--- src/rtl/trace_pkg.sv ---
// Shared definitions for the retirement-trace unit: FSM states and the
// bit layout of a packed trace record (LSB first: dmWE, dmAddr, regWAddr, instr, pc, seq).
package trace_pkg;

    typedef enum logic [1:0] {
        ST_IDLE    = 2'd0,
        ST_CAPTURE = 2'd1,
        ST_HALTED  = 2'd2
    } state_t;

    localparam int unsigned INSTR_W = 32;

    function automatic int unsigned rec_width(input int unsigned xlen,
                                              input int unsigned raddr_w,
                                              input int unsigned seq_w);
        return seq_w + 2 * xlen + INSTR_W + raddr_w + 1;
    endfunction

    function automatic int unsigned off_dmwe();
        return 0;
    endfunction

    function automatic int unsigned off_dmaddr();
        return 1;
    endfunction

    function automatic int unsigned off_raddr(input int unsigned xlen);
        return 1 + xlen;
    endfunction

    function automatic int unsigned off_instr(input int unsigned xlen,
                                              input int unsigned raddr_w);
        return 1 + xlen + raddr_w;
    endfunction

    function automatic int unsigned off_pc(input int unsigned xlen,
                                           input int unsigned raddr_w);
        return 1 + xlen + raddr_w + INSTR_W;
    endfunction

    function automatic int unsigned off_seq(input int unsigned xlen,
                                            input int unsigned raddr_w);
        return 1 + 2 * xlen + raddr_w + INSTR_W;
    endfunction

endpackage

--- src/rtl/trace_fifo.sv ---
// First-word-fall-through record FIFO with level counter; when full it either
// drops the incoming record or evicts the oldest one (OVERWRITE != 0).
module trace_fifo #(
    parameter int unsigned WIDTH     = 8,
    parameter int unsigned DEPTH     = 16,
    parameter int unsigned OVERWRITE = 0
) (
    input  logic                     clk,
    input  logic                     reset,
    input  logic                     push,
    input  logic [WIDTH-1:0]         wdata,
    input  logic                     pop_req,
    output logic [WIDTH-1:0]         head,
    output logic                     valid,
    output logic [$clog2(DEPTH):0]   level,
    output logic                     dropped
);

    localparam int unsigned PTR_W = $clog2(DEPTH);
    localparam int unsigned LVL_W = PTR_W + 1;

    logic [WIDTH-1:0] mem [DEPTH];
    logic [PTR_W-1:0] rd_ptr;
    logic [PTR_W-1:0] wr_ptr;
    logic             full;
    logic             pop;
    logic             wr_en;
    logic             evict;

    always_comb begin
        full    = (level == LVL_W'(DEPTH));
        valid   = (level != '0);
        pop     = valid && pop_req;
        // a pop in the same cycle frees the slot, so a full FIFO still accepts
        wr_en   = push && (!full || pop || (OVERWRITE != 0));
        evict   = push && full && !pop && (OVERWRITE != 0);
        dropped = push && full && !pop;
        head    = mem[rd_ptr];
    end

    always_ff @(posedge clk or posedge reset) begin
        if (reset) begin
            rd_ptr <= '0;
            wr_ptr <= '0;
            level  <= '0;
        end else begin
            if (wr_en)
                wr_ptr <= wr_ptr + 1'b1;
            if (pop || evict)
                rd_ptr <= rd_ptr + 1'b1;
            unique case ({wr_en && !evict, pop})
                2'b10:   level <= level + 1'b1;
                2'b01:   level <= level - 1'b1;
                default: level <= level;
            endcase
        end
    end

    always_ff @(posedge clk) begin
        if (wr_en)
            mem[wr_ptr] <= wdata;
    end

endmodule

--- src/rtl/trace_buffer.sv ---
// Retirement-trace unit: captures one record per retired instruction into a
// FWFT FIFO, detects jump-to-self halts and counts lost records.
module trace_buffer
    import trace_pkg::*;
#(
    parameter int unsigned XLEN        = 32,
    parameter int unsigned RADDR_W     = 5,
    parameter int unsigned DEPTH       = 16,
    parameter int unsigned SEQ_W       = 17,
    parameter int unsigned HALT_CYCLES = 2,
    parameter int unsigned OVERWRITE   = 0,
    parameter int unsigned DROP_W      = 8
) (
    input  logic                   clk,
    input  logic                   reset,
    input  logic                   enable,
    input  logic                   retire,
    input  logic [XLEN-1:0]        pc,
    input  logic [31:0]            instr,
    input  logic                   regWE,
    input  logic [RADDR_W-1:0]     regWAddr,
    input  logic                   dmWE,
    input  logic [XLEN-1:0]        dmAddr,
    input  logic                   rd_ready,
    output logic                   rd_valid,
    output logic [SEQ_W-1:0]       rd_seq,
    output logic [XLEN-1:0]        rd_pc,
    output logic [31:0]            rd_instr,
    output logic [RADDR_W-1:0]     rd_regWAddr,
    output logic [XLEN-1:0]        rd_dmAddr,
    output logic                   rd_dmWE,
    output logic [$clog2(DEPTH):0] level,
    output logic                   halted,
    output logic                   overflow,
    output logic [DROP_W-1:0]      drop_cnt
);

    localparam int unsigned REC_W      = rec_width(XLEN, RADDR_W, SEQ_W);
    localparam int unsigned OFF_DMWE   = off_dmwe();
    localparam int unsigned OFF_DMADDR = off_dmaddr();
    localparam int unsigned OFF_RADDR  = off_raddr(XLEN);
    localparam int unsigned OFF_INSTR  = off_instr(XLEN, RADDR_W);
    localparam int unsigned OFF_PC     = off_pc(XLEN, RADDR_W);
    localparam int unsigned OFF_SEQ    = off_seq(XLEN, RADDR_W);
    localparam int unsigned REP_W      = $clog2(HALT_CYCLES + 1);

    state_t             state;
    state_t             state_next;
    logic               capture;
    logic               entering;
    logic               halt_hit;
    logic [XLEN-1:0]    prev_pc;
    logic               prev_valid;
    logic [REP_W-1:0]   rep_cnt;
    logic [REP_W-1:0]   rep_next;
    logic [SEQ_W-1:0]   seq;
    logic [RADDR_W-1:0] waddr_masked;
    logic [REC_W-1:0]   rec_in;
    logic [REC_W-1:0]   rec_out;
    logic               dropped;

    always_ff @(posedge clk or posedge reset) begin
        if (reset)
            state <= ST_IDLE;
        else
            state <= state_next;
    end

    // halt is judged on the counter value this retire produces, so the
    // repeating retire is still captured and nothing after it is
    always_comb begin
        rep_next = (prev_valid && (pc == prev_pc)) ? rep_cnt + 1'b1 : '0;
        halt_hit = capture && (rep_next == REP_W'(HALT_CYCLES));
    end

    always_comb begin
        state_next = state;
        unique case (state)
            ST_IDLE:    if (enable) state_next = ST_CAPTURE;
            ST_CAPTURE: begin
                if (halt_hit)
                    state_next = ST_HALTED;
                else if (!enable)
                    state_next = ST_IDLE;
            end
            ST_HALTED:  if (!enable) state_next = ST_IDLE;
            default:    state_next = ST_IDLE;
        endcase
    end

    always_comb begin
        capture  = (state == ST_CAPTURE) && retire;
        entering = (state != ST_CAPTURE) && (state_next == ST_CAPTURE);
    end

    always_ff @(posedge clk or posedge reset) begin
        if (reset) begin
            prev_pc    <= '0;
            prev_valid <= 1'b0;
            rep_cnt    <= '0;
            seq        <= '0;
            halted     <= 1'b0;
            overflow   <= 1'b0;
            drop_cnt   <= '0;
        end else begin
            if (entering) begin
                prev_valid <= 1'b0;
            end else if (capture) begin
                prev_pc    <= pc;
                prev_valid <= 1'b1;
                rep_cnt    <= rep_next;
            end
            if (capture)
                seq <= seq + 1'b1;
            if (halt_hit)
                halted <= 1'b1;
            if (dropped) begin
                overflow <= 1'b1;
                if (drop_cnt != '1)
                    drop_cnt <= drop_cnt + 1'b1;
            end
        end
    end

    always_comb begin
        waddr_masked = regWE ? regWAddr : '0;
        rec_in       = {seq, pc, instr, waddr_masked, dmAddr, dmWE};
    end

    trace_fifo #(
        .WIDTH     (REC_W),
        .DEPTH     (DEPTH),
        .OVERWRITE (OVERWRITE)
    ) u_fifo (
        .clk     (clk),
        .reset   (reset),
        .push    (capture),
        .wdata   (rec_in),
        .pop_req (rd_ready),
        .head    (rec_out),
        .valid   (rd_valid),
        .level   (level),
        .dropped (dropped)
    );

    always_comb begin
        rd_dmWE     = rec_out[OFF_DMWE];
        rd_dmAddr   = rec_out[OFF_DMADDR +: XLEN];
        rd_regWAddr = rec_out[OFF_RADDR +: RADDR_W];
        rd_instr    = rec_out[OFF_INSTR +: INSTR_W];
        rd_pc       = rec_out[OFF_PC +: XLEN];
        rd_seq      = rec_out[OFF_SEQ +: SEQ_W];
    end

endmodule

--- config.mk ---
export PLATFORM = asap7
export DESIGN_NAME = trace_buffer
export DESIGN_NICKNAME = d
export VERILOG_FILES = /design/src/rtl/trace_pkg.sv /design/src/rtl/trace_fifo.sv /design/src/rtl/trace_buffer.sv
export SDC_FILE = /design/constraint.sdc
export NUM_CORES = 1
export LEC_CHECK = 0
export BUFFER_PORTS_ARGS = -buffer_cell BUFx4_ASAP7_75t_R
export CAP_MARGIN = 20
export CORE_MARGIN = 1.2
export CORE_UTILIZATION = 42
export CORNER = TC
export CTS_BUF_LIST = BUFx16f_ASAP7_75t_R
export CTS_CLUSTER_DIAMETER = 20
export DETAILED_ROUTE_END_ITERATION = 10
export HOLD_SLACK_MARGIN = 5.0
export PLACE_DENSITY = 0.69
export SLEW_MARGIN = 20
export SYNTH_ARGS = -nofsm -noshare
export SYNTH_HDL_FRONTEND = slang
export SYNTH_HIERARCHICAL = 1
export SYNTH_MINIMUM_KEEP_SIZE = 0
export SYNTH_SLANG_ARGS = --single-unit
--- constraint.sdc ---
# times in ps, capacitances in fF
create_clock -name clk -period 503 [get_ports clk]
set_input_delay 75.45 -clock clk [delete_from_list [all_inputs] [get_ports clk]]
set_output_delay 75.45 -clock clk [all_outputs]
set_load 1 [all_outputs]
==> results of run 1 <==
-- final cells by class --
type                       count  area [µm²]
sequential                  1981         584
clock buffer                 125        40.1
tap                          629        18.3
multi-input combinational   6336         643
fill                       14700        1750
clock inverter                78        6.62
timing repair buffer         817         103
tie                           77        3.37
inverter                    1125        49.3
-- layout by cell type, fill, tap and decap left out, types with 11 or more instances in the layout --
cell | netlist | routed
NAND2x1 | 1000 | 995
BUFx24 | 0 | 16
BUFx4f | 0 | 15
BUFx12f | 0 | 37
OA211x2 | 952 | 952
AND2x2 | 142 | 104
OR3x1 | 20 | 20
AO21x1 | 1913 | 1913
AOI21x1 | 1312 | 1312
OA21x2 | 33 | 33
AND2x4 | 0 | 38
TIEHIx1 | 2 | 77
DFFASRHQNx1 | 77 | 77
OR4x1 | 13 | 13
OA33x2 | 238 | 238
INVx1 | 1125 | 1137
BUFx16f | 0 | 149
BUFx2 | 1075 | 210
DFFHQNx1 | 1904 | 1904
INVx3 | 0 | 15
XNOR2x2 | 38 | 38
BUFx6f | 0 | 126
BUFx8 | 0 | 11
NOR2x1 | 249 | 249
BUFx10 | 0 | 38
INVx2 | 0 | 38
BUFx3 | 31 | 110
BUFx4 | 0 | 227
AND3x1 | 366 | 365
-- path summary, 6_finish.rpt --
check | startpoint | end | slack (ps) | cells past startpoint
worst max-delay path | u_fifo/rd_ptr[2] | rd_seq[9] | -48 | 5
worst min-delay path | instr[7] | u_fifo/mem[1][45] | 24 | 3
worst max register to register | u_fifo/level[3] | u_fifo/mem[12][63] | -37 | 6
worst min register to register | overflow | overflow | 55 | 1
max in group asynchronous | reset | prev_pc[0] | 323 | 5
min in group asynchronous | reset | u_fifo/level[2] | 37 | 4
-- Yosys cell counts (all sizes together) --
| cell | instances |
|---|---|
| AND2 | 142 |
| AND3 | 366 |
| AND4 | 4 |
| AND5 | 1 |
| AO21 | 1913 |
| AO22 | 6 |
| AO221 | 3 |
| AOI21 | 1312 |
| AOI211 | 6 |
| AOI22 | 1 |
| BUF | 1106 |
| DFFASRHQN | 77 |
| DFFHQN | 1904 |
| FA | 2 |
| INV | 1125 |
| NAND2 | 1000 |
| NAND3 | 1 |
| NOR2 | 250 |
| NOR3 | 1 |
| OA21 | 33 |
| OA211 | 952 |
| OA33 | 238 |
| OAI21 | 5 |
| OAI22 | 7 |
| OR2 | 10 |
| OR3 | 20 |
| OR4 | 13 |
| OR5 | 10 |
| TIEHI | 2 |
| XNOR2 | 39 |
| XOR2 | 1 |
-- through the flow --
step           hold WS, ps  instance area (µm²)
2_1_floorplan         51.6                 1360
3_3_place_gp          53.9                 1360
3_5_place_dp          55.0                 1360
4_1_cts               5.00                 1440
5_1_grt               13.2                 1450
6_report              24.0                 1450
-- sequential cells by signal, summed over array words and instances (netlist names), 4 cells and up --
register       flops
u_fifo/wr_ptr      4
prev_pc           32
u_fifo/mem      1904
seq               17
u_fifo/rd_ptr      4
drop_cnt           8
u_fifo/level       5
-- cells by family after synthesis --
kind of cell,after synthesis,share of synthesized area
AOI/OAI and AO/OA,4476,0.349
xor gates and xnor gates,40,0.00475
DFF,1981,0.431
other,2,0.0000646
adders and majority gates,2,0.000301
buffers and inverters,2231,0.0962
and+or+nand+nor,1818,0.118
-- worst max-delay path, cell delays in order, from the launching register on --
cell and delay (ps):
DFFASRHQNx1 84, NAND2x1 26, BUFx6f 33, OA33x2 80, AND2x2 31, BUFx4 30
-- metal layers --
metal | vias up | GRT usage
M1 | 35800 | -
M2 | 55800 | 0.294
M3 | 7955 | 0.255
M4 | 530 | 0.0279
M5 | 4 | 0.0155
M6 | 0 | 0
M7 | - | 0
-- repair_timing --
item	in CTS	in global routing
endpoints found under the hold margin	1596	0
gates resized for setup	194	125
setup buffers	16	15
cloned	36	22
pin swaps	114	61
setup endpoints to repair	119	153
hold buffers	210	0
-- where the power goes --
group	internal [W]	total (W)	switching [W]
combinational	0.00661	0.0129	0.00629
sequential	0.00883	0.0106	0.00174
clock	0.00176	0.00348	0.00172
total	0.0172	0.0269	0.00976
==> qor.txt, run 1 <==
status -> complete, but fails checks
failing checks -> slew limit, setup timing
via count -> 100000
die height -> 59.2 µm
Root Driver -> BUFx16f
Final Hold Violating Endpoints -> 0
final core utilization -> 0.452
Clock Sinks -> 1981
die width -> 59.2 µm
Slew headroom -> -0.157
crit path DAT -> 475 ps
DP Wirelength -> 20100 µm
share of layout cells above drive strength 1 -> 0.231
final setup margin -> -47.6 ps
Initial Utilization -> 0.423
GRT Resource Usage Total -> 0.122
Final Skew -> 15.0 ps
Least-Margin Pin Slew -> 370 ps
leakage power -> 1200 nW
Routed Antenna Nets -> 0
Hold WC Path Type -> in -> reg
IR drop worst, VDD -> 8650 µV
fin cells -> 11200
RSZ-0062 raised after global routing -> yes
Area Overhead vs Synth -> 6.85%
detail-routed net length per standard cell -> 3.36 µm
final setup fails -> 152
row cnt -> 209
Seq/Total Area, Yosys -> 0.431
max-slew violations -> 33
nets@finish -> 10600
die area -> 0.00350 mm²
CTS clock-pin slew for the worst setup and hold paths -> 17 ps
Synth Warn # -> 33
gp weighted congestion -> 0.558
crit path time final -> 551 ps
Ant. Diodes -> 0
M4 routed WL -> 4970 µm
crit path capture type -> output port
Unique masters post-synth -> 35
FF+latch count, synth -> 1981
GRT overflow -> 0
vias in the first global route -> 86700
Setup TNS -> -3619 ps
DRC viols -> 0
WL M3 -> 18400 µm
M2 wire length -> 13500 µm
Worst-Skew Late Latency -> 117 ps
synth top area cells -> DFFHQNx1, AO21x1, AOI21x1
Avg Cell Area, Syn -> 0.128 µm²
Highest Signal Layer -> M6
First DRT Iteration DRCs -> 2930
first-pass GRT wire length -> 53500 µm
H-tree levels -> 3
Post-Syn Instances -> 10600
Worst Path Max Fanout -> 64
Max Root-Sink Buffers -> 4
Core ar. -> 0.00320 mm²
Max Cap Viol -> 0
post-synth top area cell -> DFFHQNx1
CTS tree -> built
Pwr Total -> 0.0269 W
Critical Path Source Type -> flop
critical path type -> reg -> out
Post-Route WL -> 37600 µm
DR pass1 iterations -> 6
DR vias/cell -> 8.97
Req. time, crit path -> 428 ps
Mapped Area -> 0.00135 mm²
Final Cycle Share -> 1.09
TritonCTS buffer count -> 111
Placed Instances -> 10700
Max Clk Rate -> 1820 MHz
top-area cell type share of the netlist area -> 0.410
largest net degree at the start of global routing -> 110
# IOs -> 243
Port Buffer Count -> 242
Place WS -> 19.7 ps
P per Cell Area -> 18600 mW/mm²
(Power assumes the default switching activity.)
==> inputs of run 2 (changes only) <==
ABC_AREA = 1   (was not set)
RECOVER_POWER = 100   (was not set)
==> qor.txt, run 2 <==
Final Cycle Share -> 1.06 (-0.0325)
top-area cell type share of the netlist area -> 0.387 (-0.0230)
Worst Path Max Fanout -> 75 (+17%)
largest family of logic cells by synthesized area -> compound AO/OA/AOI/OAI gates
max FFs per register -> 1904 (unchanged)
die height -> 60.9 µm (+2.8%)
die width -> 60.9 µm (+2.8%)
Least-Margin Pin Slew -> 343 ps (-27.0 ps)
DP Wirelength -> 20100 µm (-0.13%)
failing checks -> slew limit, setup timing
min-delay src -> instr[5]
Critical R2R Launch -> state[0]
nets@finish -> 10700 (+1.4%)
critical path type -> reg -> out
Slew headroom -> -0.0723 (+0.0843)
row cnt -> 215 (+2.9%)
P per Cell Area -> 16900 mW/mm² (-8.9%)
post-synth top area cell -> DFFHQNx1
leakage power -> 1310 nW (+9.6%)
# IOs -> 243 (unchanged)
Post-synth top cells -> NAND2x1, OAI21x1, DFFHQNx1
DRC viols -> 0 (unchanged)
r2r endpoint -> u_fifo/mem[15][27]
Post-Syn Instances -> 10700 (+1.1%)
Clock Sinks -> 1981 (unchanged)
TritonCTS buffer count -> 111 (unchanged)
Post-synth ARST share -> 0.0389 (unchanged)
H-tree levels -> 3 (unchanged)
FF+latch count, synth -> 1981 (unchanged)
status -> complete, but fails checks
first-pass GRT wire length -> 49600 µm (-7.2%)
hold path depth -> 4 (+1)
CTS tree -> built
Routed Antenna Nets -> 0 (unchanged)
hold endpoint -> u_fifo/mem[15][43]
via count -> 92500 (-7.7%)
fin cells -> 11300 (+1.4%)
M2 wire length -> 13400 µm (-0.28%)
Placed Instances -> 10900 (+1.9%)
IR drop worst, VDD -> 6920 µV (-20%)
DR pass1 iterations -> 4 (-2)
die area -> 0.00370 mm² (+5.7%)
Critical Path Source Type -> flop
RSZ-0062 raised after global routing -> yes
gp weighted congestion -> 0.552 (-1.1%)
Worst-Skew Late Latency -> 118 ps (about the same)
Max Cap Viol -> 0 (unchanged)
Hold WC Path Type -> in -> reg
DR vias/cell -> 8.16 (-9.0%)
final setup margin -> -31.2 ps (+16.4 ps)
Root Driver -> BUFx16f
Area Overhead vs Synth -> 4.08%
GRT overflow -> 0 (unchanged)
detail-routed net length per standard cell -> 3.00 µm (-11%)
largest reg by FF count -> u_fifo/mem
Max Clk Rate -> 1870 MHz (+3.1%)
commonest non-fill, non-tap cells in the layout -> NAND2x1, OAI21x1, DFFHQNx1, AO21x1, OA21x2
Final Skew -> 14.8 ps (-0.127 ps)
xor-xnor portion of the synthesized cell area -> 0.00449 (-0.000256)
Setup TNS -> -1441 ps (+2178 ps)
Initial Utilization -> 0.424 (+0.000552)
cell with the most instances after synthesis -> NAND2x1
M4 routed WL -> 2850 µm (-43%)
area share of and/or/nand/nor cells after synthesis -> 0.199 (+0.0810)
max-slew violations -> 35 (+6.1%)
worst reg-to-reg path cell count -> 9 (+3)
Unique masters post-synth -> 39 (+11%)
compound-cell area share of the yosys netlist -> 0.305 (-0.0448)
Req. time, crit path -> 428 ps (about the same)
Port Buffer Count -> 242 (unchanged)
Avg Cell Area, Syn -> 0.135 µm² (+4.8%)
WL M3 -> 17200 µm (-6.8%)
GRT Resource Usage Total -> 0.106 (-0.0163)
synth top area cells -> DFFHQNx1, OAI21x1, NAND2x1
Ant. Diodes -> 0 (unchanged)
CTS clock-pin slew for the worst setup and hold paths -> 17 ps (about the same)
prevailing post-synth register cell -> DFFHQNx1
Max Root-Sink Buffers -> 4 (unchanged)
most common cell after layout, fill and taps aside -> NAND2x1
Post-Route WL -> 34000 µm (-9.4%)
adder-cell share of the synthesized area -> 0.000284 (-0.0000169)
largest net degree at the start of global routing -> 117 (+6.4%)
Seq/Total Area, Yosys -> 0.407 (-0.0242)
crit path time final -> 534 ps (-16.4 ps)
share of layout cells above drive strength 1 -> 0.182 (-0.0485)
final core utilization -> 0.441 (-0.0111)
vias in the first global route -> 83900 (-3.2%)
Final Hold Violating Endpoints -> 0 (unchanged)
Mapped Area -> 0.00144 mm² (+5.9%)
Synth Warn # -> 33 (unchanged)
final setup fails -> 134 (-12%)
r2r setup slk -> -6 ps (+31 ps)
crit path capture type -> output port
Core ar. -> 0.00339 mm² (+5.8%)
crit path DAT -> 459 ps (-16 ps)
largest registers -> u_fifo/mem x1904, prev_pc x32, seq x17
First DRT Iteration DRCs -> 1428 (-51%)
run 2: cell types whose count changed after synthesis, sizes merged, moves of 21 or more:
cell / delta
OAI21: +1950
NAND2: +1573
AOI21: -1021
OA211: -952
INV: -905
AO21: -447
OA21: +417
AND3: -338
OA33: -238
AND2: +173
XNOR2: -36
XOR2: +36
BUF: -25
NOR2: -21
run 2: stage by stage:
stage / hold WS, ps / power (W) / cell area [µm²] / worst slack (ps)
after global routing: 16.9 / 0.0261 / 1490 / -52.8
after detailed placement: 50.5 / 0.0210 / 1410 / 61.1
after floorplan: 49.0 / 0.0192 / 1440 / 65.0
final: 28.8 / 0.0253 / 1490 / -31.2
after global placement: 50.2 / 0.0209 / 1410 / 63.0
after CTS: 5.15 / 0.0252 / 1500 / -35.6
run 2: worst max-delay path: stages (launching register included):
cell and delay [ps]:
DFFASRHQNx1 70, BUFx6f 33, BUFx16f 28, AO21x1 47, OA21x2 25, AOI21x1 14
NAND2x1 12, NAND2x1 18, BUFx4 28
run 2: power breakdown:
part | total [W] | leakage [nW] | switching [W] | internal [W]
clock network | 0.00345 | 68.2 | 0.00173 | 0.00172
registers | 0.0105 | 444 | 0.00171 | 0.00883
logic | 0.0113 | 798 | 0.00569 | 0.00563
total | 0.0253 | 1310 | 0.00913 | 0.0162
run 2: logic make-up after synthesis:
family,Yosys count
buf+inv,1301
simple gates,3170
other cells,2
compound gates,4170
flops,1981
xor+xnor,40
fa+ha+maj,2
run 2: worst max-delay path by stage:
stage	from	endpoint	slack (ps)
floorplan	retire	u_fifo/level[3]	65
global placement	retire	u_fifo/mem[12][3]	63
detailed placement	retire	u_fifo/mem[12][3]	61
CTS	u_fifo/rd_ptr[0]	rd_dmAddr[26]	-36
global route	u_fifo/rd_ptr[1]	rd_dmAddr[5]	-53
finish	u_fifo/rd_ptr[1]	rd_dmAddr[10]	-31
run 2: final cells by class:
class | count | area, µm²
repair buffers | 822 | 101
well taps | 647 | 18.9
tie cells | 77 | 3.37
clock inverters | 75 | 6.71
clock buffers | 122 | 39.1
flip-flops and latches | 1981 | 584
multi-input cells | 7382 | 730
fillers | 16000 | 1890
repair inverters | 3 | 0.423
inverters | 220 | 10.3
run 2: timing repair:
item | 4_1_cts | 5_1_grt
setup buffers | 28 | 8
gates cloned | 71 | 16
endpoints found under the setup margin | 119 | 119
endpoints found under the hold margin | 1611 | 0
hold buffers | 148 | 0
resized for setup | 247 | 82
pin swaps | 93 | 101
run 2: layer usage:
layer,global-route usage,share of wire,up-vias
M7,0,0,-
M6,0,0,0
M5,0.0119,0.017,0
M4,0.0166,0.084,430
M3,0.227,0.50,4632
M2,0.256,0.40,52600
M1,-,-,34800
